`src/rtl/iobus_mmio_hub.sv`:
```
// iobus_mmio_hub: memory-mapped I/O hub for the MCU IOBUS.
// Input ports, output registers, 64-bit cycle counter and interval timer.
module iobus_mmio_hub #(
    parameter int          N_IN        = 2,
    parameter int          N_OUT       = 4,
    parameter int          IN_W        = 16,
    parameter int          OUT_W       = 16,
    parameter logic [31:0] STRIDE      = 32'h0004_0000,
    parameter logic [31:0] IN_BASE_AD  = 32'h1100_0000,
    parameter logic [31:0] OUT_BASE_AD = 32'h1108_0000,
    parameter logic [31:0] CNT_BASE_AD = 32'h1140_0000
) (
    input  logic                   CLK,
    input  logic                   RESET_N,
    input  logic [31:0]            IOBUS_ADDR,
    input  logic [31:0]            IOBUS_OUT,
    input  logic                   IOBUS_WR,
    input  logic                   IOBUS_RD,
    output logic [31:0]            IOBUS_IN,
    input  logic [N_IN*IN_W-1:0]   IN_PORTS,
    output logic [N_OUT*OUT_W-1:0] OUT_PORTS,
    output logic [N_OUT-1:0]       OUT_WSTB,
    output logic                   TMR_INTR
);

    localparam logic [31:0] A_LO    = CNT_BASE_AD;
    localparam logic [31:0] A_HI    = CNT_BASE_AD + 32'h4;
    localparam logic [31:0] A_CTRL  = CNT_BASE_AD + 32'h8;
    localparam logic [31:0] A_TLOAD = CNT_BASE_AD + 32'hC;
    localparam logic [31:0] A_TCNT  = CNT_BASE_AD + 32'h10;

    function automatic logic [31:0] in_ad(int i);
        return IN_BASE_AD + STRIDE * 32'(i);
    endfunction

    function automatic logic [31:0] out_ad(int j);
        return OUT_BASE_AD + STRIDE * 32'(j);
    endfunction

    // Any decoded address shared between two regions is a parameter error.
    function automatic bit regions_overlap();
        bit ov;
        ov = 1'b0;
        for (int i = 0; i < N_IN; i++) begin
            for (int j = 0; j < N_OUT; j++)
                if (in_ad(i) == out_ad(j)) ov = 1'b1;
            for (int k = 0; k < 5; k++)
                if (in_ad(i) == CNT_BASE_AD + 32'(4 * k)) ov = 1'b1;
        end
        for (int j = 0; j < N_OUT; j++)
            for (int k = 0; k < 5; k++)
                if (out_ad(j) == CNT_BASE_AD + 32'(4 * k)) ov = 1'b1;
        return ov;
    endfunction

    if (regions_overlap()) begin : g_overlap_err
        $error("iobus_mmio_hub: address regions overlap");
    end

    logic [OUT_W-1:0] out_q [N_OUT];
    logic [OUT_W-1:0] out_d [N_OUT];
    logic [N_OUT-1:0] wstb_q, wstb_d;
    logic [63:0]      cnt_q, cnt_d;
    logic [31:0]      hi_q, hi_d;
    logic             cnt_en_q, cnt_en_d;
    logic             tmr_en_q, tmr_en_d;
    logic [31:0]      tload_q, tload_d;
    logic [31:0]      tcount_q, tcount_d;
    logic             intr_q, intr_d;
    logic             clr;

    // Combinational read mux; unmapped addresses return zero.
    always_comb begin
        IOBUS_IN = '0;
        for (int i = 0; i < N_IN; i++)
            if (IOBUS_ADDR == in_ad(i))
                IOBUS_IN = 32'(IN_PORTS[i*IN_W +: IN_W]);
        for (int j = 0; j < N_OUT; j++)
            if (IOBUS_ADDR == out_ad(j))
                IOBUS_IN = 32'(out_q[j]);
        if (IOBUS_ADDR == A_LO)    IOBUS_IN = cnt_q[31:0];
        if (IOBUS_ADDR == A_HI)    IOBUS_IN = hi_q;
        if (IOBUS_ADDR == A_CTRL)  IOBUS_IN = {30'b0, tmr_en_q, cnt_en_q};
        if (IOBUS_ADDR == A_TLOAD) IOBUS_IN = tload_q;
        if (IOBUS_ADDR == A_TCNT)  IOBUS_IN = tcount_q;
    end

    // Pack output registers onto the flat port.
    always_comb begin
        OUT_PORTS = '0;
        for (int j = 0; j < N_OUT; j++)
            OUT_PORTS[j*OUT_W +: OUT_W] = out_q[j];
    end

    assign OUT_WSTB = wstb_q;
    assign TMR_INTR = intr_q;

    // Next-state: bus writes, snapshot, counter and timer.
    always_comb begin
        out_d    = out_q;
        wstb_d   = '0;
        cnt_en_d = cnt_en_q;
        tmr_en_d = tmr_en_q;
        tload_d  = tload_q;
        tcount_d = tcount_q;
        hi_d     = hi_q;
        intr_d   = 1'b0;
        clr      = 1'b0;
        if (IOBUS_WR) begin
            for (int j = 0; j < N_OUT; j++)
                if (IOBUS_ADDR == out_ad(j)) begin
                    out_d[j]  = IOBUS_OUT[OUT_W-1:0];
                    wstb_d[j] = 1'b1;
                end
            if (IOBUS_ADDR == A_CTRL) begin
                cnt_en_d = IOBUS_OUT[0];
                tmr_en_d = IOBUS_OUT[1];
                clr      = IOBUS_OUT[2];
            end
        end
        if (clr)
            cnt_d = '0;
        else if (cnt_en_q)
            cnt_d = cnt_q + 64'd1;
        else
            cnt_d = cnt_q;
        if (IOBUS_RD && IOBUS_ADDR == A_LO)
            hi_d = cnt_q[63:32];
        if (tmr_en_q && tload_q != '0) begin
            if (tcount_q == '0) begin
                intr_d   = 1'b1;
                tcount_d = tload_q;
            end else begin
                tcount_d = tcount_q - 32'd1;
            end
        end
        // A TLOAD write overrides any decrement or reload this cycle.
        if (IOBUS_WR && IOBUS_ADDR == A_TLOAD) begin
            tload_d  = IOBUS_OUT;
            tcount_d = IOBUS_OUT;
        end
    end

    // State registers with synchronous active-low reset.
    always_ff @(posedge CLK) begin
        if (!RESET_N) begin
            for (int j = 0; j < N_OUT; j++) out_q[j] <= '0;
            wstb_q   <= '0;
            cnt_q    <= '0;
            hi_q     <= '0;
            cnt_en_q <= 1'b1;
            tmr_en_q <= 1'b0;
            tload_q  <= '0;
            tcount_q <= '0;
            intr_q   <= 1'b0;
        end else begin
            out_q    <= out_d;
            wstb_q   <= wstb_d;
            cnt_q    <= cnt_d;
            hi_q     <= hi_d;
            cnt_en_q <= cnt_en_d;
            tmr_en_q <= tmr_en_d;
            tload_q  <= tload_d;
            tcount_q <= tcount_d;
            intr_q   <= intr_d;
        end
    end

endmodule

```
`config.mk`:
```
export PLATFORM = asap7
export DESIGN_NAME = iobus_mmio_hub
export DESIGN_NICKNAME = d
export VERILOG_FILES = /design/src/rtl/iobus_mmio_hub.sv
export SDC_FILE = /design/constraint.sdc
export NUM_CORES = 1
export LEC_CHECK = 0
export BUFFER_PORTS_ARGS = -buffer_cell BUFx4_ASAP7_75t_R
export CAP_MARGIN = 20
export CORE_ASPECT_RATIO = 2
export CORE_MARGIN = 2
export CORE_UTILIZATION = 50
export CORNER = TC
export DETAILED_ROUTE_END_ITERATION = 6
export PLACE_DENSITY = 0.73
export SYNTH_ARGS = -nofsm -noshare
export SYNTH_HDL_FRONTEND = slang
export SYNTH_SLANG_ARGS = --single-unit
export TNS_END_PERCENT = 1
```
`constraint.sdc`:
```
# times in ps, capacitances in fF
create_clock -name CLK -period 1066 [get_ports CLK]
set_input_delay 266.5 -clock CLK [delete_from_list [all_inputs] [get_ports CLK]]
set_output_delay 266.5 -clock CLK [all_outputs]
set_load 5 [all_outputs]
```
==> impl_results.md, run 1 <==
- Seq/Total Area, Yosys: 35.6%
- Root buf cell: BUFx8
- Vias in the first global route: about 14000
- Critical R2R Launch: cnt_q[9]$_SDFFE_PP0P_
- Worst reg-to-reg setup slack: 637 ps
- Post-CTS Setup Bufs: 0
- Commonest non-fill, non-tap cells in the layout: 231 x DFFHQNx1, 210 x INVx1, 200 x BUFx4
- Post-synth top flop: DFFHQNx1
- Post-synthesis cell area: 189 µm²
- Syn Area/Cell: 0.126 µm²
- Fill cell count: 2004
- Critical path endpoint category: output port
- Synth Instances: 1508
- Final Non-Filler Cells: 1823
- Hold WS: 61.0 ps
- Commonest non-fill, non-tap cell in the layout: DFFHQNx1
- Crit Path Max Fanout: 20
- PostCTS Resize Cnt: 0
- Effective utilization at floorplan: 50.8%
- First-pass detailed-route iteration total: 4
- Via count: approximately 15000
- IO Pins: 201
- RSZ-0062 raised after global routing: false
- Class of the worst hold path: reg -> reg
- Worst reg-to-reg path cell count: 6
- Yosys warns: 1
- Post-placement cell area: 207 µm²
- Status: finished clean
- Cts bufs inserted: 13
- Clock transition at the registers of the reported paths: 19 ps
- Core Area: approximately 370 µm²
- FF-to-FF End: cnt_q[48]$_SDFFE_PP0P_
- Final Power: roughly 460 µW
- Slew Viols, Final: 0
- CP Buf/Inv Count: 3
- Clk Latency, worst-skew pair: 84 ps
- Clock sink total: about 230
- Post-synth cell types: 38
- Routed WL per cell: 2.98 µm
- Largest stage delay, worst path: approximately 110 ps
- Hold_sp: cnt_q[52]$_SDFFE_PP0P_
- Async SR Flop Fraction: 0%
- Area of the multi-input gates: ~100 µm²
- GRT Resource Usage Total: between 10 and 15%
- Leak: 230 nW
- Antenna fix cells: 0
- Post-synthesis net count: 1608
- Minimum clock period: a little under 1000 ps
- M2 WL: 1.78 mm
- DR WL M3: approximately 2.9 mm
- Fmax: 1.03 GHz
- Crit path max-delay cell type: OR5x1
- WHS Path Cells: 1
- Vias per cell: ~8.4
- PwrDens: 2180 nW/µm²
- Worst path cell trace: BUFx4 > OR4x1 > OR5x1 > OR5x1 > BUFx6f > AND4x1 > AO221x1 > OAI21x1 > BUFx4
- Row count: 101
- DP Wirelength: between 4 and 5 mm
- Starting DRT DRC Count: 507
- Crit share post-route: 91.1%
- Total gr overflow: 0
- Max IR drop VDD: between 0.0015 and 0.002 V
- Fin util: 57.0%
- Final WS setup: around 95 ps
- Setup_tns: 0 ps
- Routed wire length on M4: 515 µm
- Synthesis-stage register bit count: 231
- Synth-to-Final Area Change: 12.2%
- DIE AREA: 560 µm²
- Endpoint, Worst Hold: cnt_q[52]$_SDFFE_PP0P_
- Delay-heaviest family, CP: simple AND/OR/NAND/NOR gates
- Setup WS pre-CTS: ~110 ps
- Hold-fix buffers, CTS: 0
- Final Hold Fails: 0
- WP data required: 800 ps
- Final wirelength: roughly 5.4 mm
- CTS max path bufs: 3
- Global placer's final weighted congestion: 0.619
- Die Height: 31.5 µm
- Critical path type: in -> out
- CTS tree: done
- H-tree depth: 1
- First-pass GRT wire length: 8.02 mm
- Drt drc: 0
- Max-cap viol count: 0
- Final net count: 1714
- Worst Skew: 8.62 ps
- Final setup violating endpoints: 0
- DIE WIDTH: 17.8 µm
- Critical Path Stages: 9
- Worst slew pin tran: 244 ps
- Share of layout cells above drive strength 1: 38.4%
- Critical Path AT: 704 ps
- Post-route ant nets: 0
- Relative slew slack: around a quarter
- Worst Setup Start Kind: primary input
- Post-route cell area: 212 µm²
- Register area: 67.4 µm²
- Number of buffers added on ports: 200
- Largest net degree at the start of global routing: 83
- Dpl cells: 1801
state kept, by name, indices dropped and copies added (netlist names), 4 cells and up:
name       count
OUT_PORTS     64
OUT_WSTB       4
cnt_q         64
hi_q          32
tcount_q      32
tload_q       32
power breakdown:
group	leakage (nW)	internal (mW)	switching (mW)
logic	172	0.0104	0.0114
clock network	7.50	0.0939	0.0912
registers	50.5	0.256	0.000365
total	230	0.361	0.103
metal layers:
metal | vias up | GRT usage [%]
M1 | 5620 | -
M4 | 168 | 2.81
M7 | - | 0
M5 | 4 | 3.61
M2 | 8400 | 22.0
M3 | 1029 | 25.1
M6 | 2 | 0
synthesized netlist by cell type (all sizes together), types with 33 or more instances:
library cell | number | share of area, %
BUF | 122 | 5.0
OAI21 | 53 | 3.3
DFFHQN | 231 | 36
AND2 | 36 | 1.7
AO21 | 33 | 1.5
NAND2 | 170 | 7.9
INV | 210 | 4.9
OA211 | 165 | 10
AND3 | 52 | 2.4
OR3 | 36 | 1.7
OR4 | 49 | 2.6
AND4 | 37 | 2.0
OA21 | 58 | 3.1
OR5 | 43 | 2.6
how the worst max path moves through the flow:
stage / from / end / slack [ps]
floorplan: IOBUS_ADDR[13] / IOBUS_IN[3] / 221
global placement: IOBUS_ADDR[13] / IOBUS_IN[5] / 113
detailed placement: IOBUS_ADDR[18] / IOBUS_IN[0] / 110
CTS: IOBUS_ADDR[18] / IOBUS_IN[0] / 109
global route: IOBUS_ADDR[18] / IOBUS_IN[13] / 94
finish: IOBUS_ADDR[18] / IOBUS_IN[13] / 95
cells by family after synthesis:
kind of cell    synth area share [%]
flops                           35.6
xor+xnor                        3.47
compound gates                  27.4
simple gates                    23.7
buf+inv                         9.87
final cells by class:
class	instances	share of cell area, %
well taps	202	2.77
clock inverters	1	0.0686
clock buffers	21	2.28
inverters	210	4.32
flip-flops and latches	231	31.7
repair buffers	213	10.2
multi-input cells	945	48.6
worst register-to-register path, stage by stage (launching register included):
cell and delay (ps):
DFFHQNx1 74, OR4x1 44, OR5x1 71, OR4x1 78
OR4x1 80, OR4x1 52, AOI21x1 14
No activity file was read; power rests on OpenSTA's default activity.
==> run 2: changes to the inputs <==
==> constraint.sdc (replaced) <==
# times in ps, capacitances in fF
create_clock -name CLK -period 1066 [get_ports CLK]
set_input_delay 0 -clock CLK [delete_from_list [all_inputs] [get_ports CLK]]
set_output_delay 0 -clock CLK [all_outputs]
set_load 5 [all_outputs]
==> impl_results.md, run 2 (same netlist as run 1, synthesis figures left out) <==
- Status: finished clean
- Routed wire length on M4: 580 µm (+13%)
- Critical Path AT: 517 ps (-187 ps)
- Number of buffers added on ports: 200 (unchanged)
- DIE AREA: 560 µm² (unchanged)
- Synth-to-Final Area Change: 16.3%
- H-tree depth: 1 (unchanged)
- M2 WL: 1.77 mm (-0.79%)
- Final setup violating endpoints: 0 (unchanged)
- Class of the worst hold path: in -> reg
- Final wirelength: 5.44 mm (+0.11%)
- Critical R2R Launch: cnt_q[9]$_SDFFE_PP0P_
- M2 Resource Use GR: 22.4% (+0.46 points)
- Die Height: 31.5 µm (unchanged)
- Post-placement cell area: 207 µm² (-0.31%)
- DIE WIDTH: 17.8 µm (unchanged)
- Root buf cell: BUFx8
- First-pass GRT wire length: 8.03 mm (+0.14%)
- IO Pins: 201 (unchanged)
- CTS max path bufs: 3 (unchanged)
- Sw Ratio: 22.3% (+0.13 points)
- Starting DRT DRC Count: 433 (-15%)
- Core Area: 373 µm² (unchanged)
- Clock power frac: 39.6% (-0.3 points)
- Crit share post-route: 48.5% (-43 points)
- Leak: 238 nW (+3.4%)
- Via count: 15500 (+1.9%)
- Cts bufs inserted: 13 (unchanged)
- Worst Skew: 7.34 ps (-1.28 ps)
- Slew Viols, Final: 0 (unchanged)
- Critical path endpoint category: output port
- Final WS setup: 549 ps (+454 ps)
- Hold_sp: IOBUS_OUT[4]
- Max-cap viol count: 0 (unchanged)
- Critical path type: in -> out
- Post-route ant nets: 0 (unchanged)
- Clock sink total: 231 (unchanged)
- Final Power: 471 µW (+1.5%)
- DP Wirelength: 4.02 mm (-3.3%)
- Sequential share of power: 54.5% (-0.9 points)
- Max IR drop VDD: 0.00118 V (-27%)
- Power Internal: 366 µW (+1.3%)
- Share of layout cells above drive strength 1: 42.2% (+3.8 points)
- Fin util: 59.1% (+2.1 points)
- GRT Resource Usage Total: 11.1% (-0.040 points)
- Crit Path Max Fanout: 41 (+110%)
- Vias per cell: 8.04 (-3.7%)
- DR WL M3: 2.83 mm (-1.2%)
- Final Hold Fails: 0 (unchanged)
- Effective utilization at floorplan: 50.8% (unchanged)
- Setup_tns: 0 ps (unchanged)
- Row count: 101 (unchanged)
- Post-CTS Setup Bufs: 0 (unchanged)
- Global placer's final weighted congestion: 0.613 (-1.1%)
- Setup WS pre-CTS: 530 ps (+419 ps)
- PwrDens: 2140 nW/µm² (-2.1%)
- First-pass detailed-route iteration total: 6 (+2)
- Fmax: 1.93 GHz (+88%)
- Antenna fix cells: 0 (unchanged)
- WP data required: 1066 ps (+267 ps)
- Vias in the first global route: 14000 (+1.8%)
- Total gr overflow: 0 (unchanged)
- Worst Setup Start Kind: primary input
- Commonest non-fill, non-tap cell in the layout: DFFHQNx1
- Routed WL per cell: 2.82 µm (-5.4%)
- RSZ-0062 raised after global routing: false
- Combinational power share: 5.8% (+1.1 points)
- Final net count: 1822 (+6.3%)
- Minimum clock period: 517 ps (-454 ps)
- Clk Latency, worst-skew pair: 82 ps (-2 ps)
- Grt M3 use: 24.8% (-0.34 points)
- Sw power: 105 µW (+2.1%)
- M4 GRT Util: 2.62% (-0.19 points)
- Relative slew slack: 22.9% (-0.95 points)
- Drt drc: 0 (unchanged)
- CP startpoint: IOBUS_ADDR[18]
- Commonest non-fill, non-tap cells in the layout: 231 x DFFHQNx1, 210 x INVx1, 200 x BUFx4
- Largest net degree at the start of global routing: 97 (+17%)
- CTS tree: done
- Clock transition at the registers of the reported paths: 18 ps (about the same)
- Post-route cell area: 220 µm² (+3.7%)
- Most used routing layer: M3
- Worst slew pin tran: 247 ps (+3.04 ps)
-- run 2: changes by cell type in the layout (fill, tap and decap cells not counted), moves of 2 or more --
cell	previous run	this run
BUFx6f	2	0
INVx3	0	2
BUFx4f	3	0
BUFx3	11	7
BUFx2	2	115
-- run 2: what timing repair did --
action | CTS | global route
resized for setup | 0 | 0
endpoints found under the hold margin | 132 | 8
hold buffers | 110 | 4
-- run 2: critical path, cell delays in order --
cell and delay [ps]:
BUFx4 30, OR4x1 51, OR5x1 76, OR5x1 118
BUFx3 87, OA211x2 70, AO221x1 38, BUFx4 35
-- run 2: routing by layer --
layer / vias to the layer above / part of all wire, %
M6: 0 / 0
M1: 5835 / -
M3: 1153 / 52
M4: 159 / 11
M7: - / 0
M2: 8371 / 33
M5: 0 / 4.8
-- run 2: power groups by stage --
stage                     combinational [mW]  clock, mW  sequential [mW]
final                                 0.0274      0.187            0.257
after global routing                  0.0285      0.193            0.256
after CTS                             0.0270      0.187            0.257
after detailed placement              0.0216          0            0.266
after global placement                0.0215          0            0.266
after floorplan                      0.00896          0            0.266
-- run 2: cell type report --
cell class / count / area (µm²)
timing repair buffer: 321 / 29.3
inverter: 210 / 9.19
clock inverter: 4 / 0.569
fill: 2019 / 152
multi-input combinational: 945 / 103
tap: 202 / 5.89
sequential: 231 / 67.4
clock buffer: 17 / 4.65
-- run 2: final timing paths --
kind / slack [ps] / to / depth (start not counted)
worst max-delay path: 549 / IOBUS_IN[3] / 8
worst min-delay path: 3 / OUT_PORTS[20]$_SDFFE_PN0P_ / 4
worst max register to register: 638 / cnt_q[48]$_SDFFE_PP0P_ / 6
worst min register to register: 62 / cnt_q[52]$_SDFFE_PP0P_ / 1
-- run 2: metrics by stage --
stage / cells / hold WS [ps]
5_1_grt: 1930 / 1.28
6_report: 1930 / 3.25
4_1_cts: 1926 / 0.0172
3_3_place_gp: 1795 / 35.9
2_1_floorplan: 1508 / 9.19
3_5_place_dp: 1795 / 36.0
==> run 3: changes to the inputs <==
- PLACE_DENSITY: 0.73 -> 0.76
- clock period: 1066 -> 430 ps (I/O delays scaled with it)
==> impl_results.md, run 3 (same netlist as run 1, synthesis figures left out) <==
- Starting DRT DRC Count: 445 (+2.8%)
- DIE AREA: 560 µm² (unchanged)
- Worst Setup Start Kind: primary input
- Routed WL per cell: 2.76 µm (-2.0%)
- Fmax: approximately 2.4 GHz
- First-pass detailed-route iteration total: 6 (unchanged)
- GRT Resource Usage Total: 11.0% (-0.046 points)
- Class of the worst hold path: in -> reg
- Row count: 101 (unchanged)
- Worst Skew: 8.15 ps (+0.811 ps)
- Clock transition at the registers of the reported paths: 22 ps (+4 ps)
- Final net count: 1853 (+1.7%)
- First-pass GRT wire length: 7.99 mm (-0.57%)
- Critical path type: in -> out
- DP Wirelength: 4.14 mm (+2.9%)
- Final Hold Fails: 0 (unchanged)
- Root buf cell: BUFx8
- Slew Viols, Final: 0 (unchanged)
- Minimum clock period: about 400 ps
- Routed wire length on M4: 607 µm (+4.7%)
- DR WL M3: 2.84 mm (+0.35%)
- Final Power: 1.16 mW (+150%)
- Share of layout cells above drive strength 1: 43.3% (+1.1 points)
- CTS max path bufs: 3 (unchanged)
- Critical R2R Launch: cnt_q[10]$_SDFFE_PP0P_
- Setup_tns: 0 ps (unchanged)
- Critical path endpoint category: output port
- Die Height: 31.5 µm (unchanged)
- Status: finished clean
- Hold_sp: IOBUS_OUT[15]
- Drt drc: 0 (unchanged)
- Post-CTS Setup Bufs: 0 (unchanged)
- Largest stage delay, worst path: 76 ps (-41 ps)
- Largest net degree at the start of global routing: 112 (+15%)
- Max-cap viol count: 0 (unchanged)
- H-tree depth: 1 (unchanged)
- DIE WIDTH: 17.8 µm (unchanged)
- Leak: 246 nW (+3.7%)
- Crit share post-route: between 90% and 100%
- WP data required: 430 ps (-636 ps)
- Core Area: 373 µm² (unchanged)
- Post-route ant nets: 0 (unchanged)
- Vias in the first global route: 14100 (+0.72%)
- Critical Path AT: 411 ps (-106 ps)
- Commonest non-fill, non-tap cells in the layout: 231 x DFFHQNx1, 210 x INVx1, 200 x BUFx4
- Relative slew slack: 49.0% (+26 points)
- CTS tree: done
- PwrDens: 5200 nW/µm² (+140%)
- IO Pins: 201 (unchanged)
- Delay-heaviest family, CP: simple AND/OR/NAND/NOR gates
- Via count: 15500 (-0.026%)
- Vias per cell: 7.92 (-1.6%)
- Antenna fix cells: 0 (unchanged)
- Final wirelength: 5.42 mm (-0.44%)
- Crit path max-delay cell type: OR5x1
- Commonest non-fill, non-tap cell in the layout: DFFHQNx1
- Total gr overflow: 0 (unchanged)
- Crit Path Max Fanout: 27 (-34%)
- Number of buffers added on ports: 200 (unchanged)
- CP startpoint: IOBUS_ADDR[1]
- Clock sink total: 231 (unchanged)
- Clk Latency, worst-skew pair: 83 ps (about the same)
- Worst slew pin tran: 163 ps (-83.6 ps)
- Worst path cell trace: BUFx4 > OR5x1 > OR5x1 > BUFx3 > OR4x2 > OA222x2 > AO221x1 > OAI21x1 > BUFx4
- Final setup violating endpoints: 0 (unchanged)
- M2 WL: 1.70 mm (-4.2%)
- Synth-to-Final Area Change: 18.0%
- Max IR drop VDD: 0.00389 V (+230%)
- RSZ-0062 raised after global routing: false
- CP Buf/Inv Count: 3 (unchanged)
- Effective utilization at floorplan: 50.8% (unchanged)
- Global placer's final weighted congestion: 0.615 (+0.36%)
- Cts bufs inserted: 13 (unchanged)
[run 3: final cells by class]
type	instances	area (µm²)
clock buffers	18	4.77
clock inverters	2	0.175
fillers	2014	149
inverters	210	9.19
multi-input cells	945	103
flip-flops and latches	231	67.4
well taps	202	5.89
repair buffers	352	32.7
[run 3: through the flow]
stage / setup slack (ps) / utilization, % / hold slack [ps] / area (µm²) / instances
after floorplan: 65.8 / - / 9.19 / 189 / 1508
final: 18.8 / 60.0 / 1.27 / 223 / 1960
after CTS: 6.71 / 59.9 / 0.0594 / 223 / 1959
after global routing: 9.26 / 60.0 / 0.411 / 223 / 1960
after global placement: 8.11 / 56.6 / 35.7 / 211 / 1835
after detailed placement: 7.41 / 56.6 / 35.8 / 211 / 1835
[run 3: final timing paths]
path         depth (start not counted)  slack [ps]                        to
min reg2reg                          1          62    cnt_q[52]$_SDFFE_PP0P_
min                                  4           1  tload_q[15]$_SDFFE_PN0P_
max reg2reg                          7          45    cnt_q[59]$_SDFFE_PP0P_
max                                  9          19               IOBUS_IN[5]
[run 3: worst register-to-register path: stages, from the launching register on]
cell and delay (ps):
DFFHQNx1 69, OR4x1 45, OR5x1 69, OR4x1 53
BUFx3 32, OR4x1 53, NOR2x1 21, OA211x2 30
[run 3: metal layers]
layer / GRT usage [%] / part of all wire [%] / up-vias
M7: 0 / 0 / -
M6: 0 / 0 / 0
M5: 3.72 / 5.0 / 0
M4: 2.59 / 11 / 156
M3: 25.0 / 52 / 1133
M2: 21.7 / 31 / 8329
M1: - / - / 5896
[run 3: report_power, final]
part	internal [mW]	leakage (nW)	switching, mW	total (mW)
Sequential	0.636	50.5	0.00107	0.637
Clock	0.236	7.57	0.222	0.458
Combinational	0.0363	188	0.0316	0.0682
Total	0.908	246	0.254	1.16
[run 3: timing repair]
action | CTS | global route
hold buffers | 104 | 1
resized for setup | 0 | 2
endpoints found under the setup margin | 0 | 2
hold endpoints to repair | 132 | 1
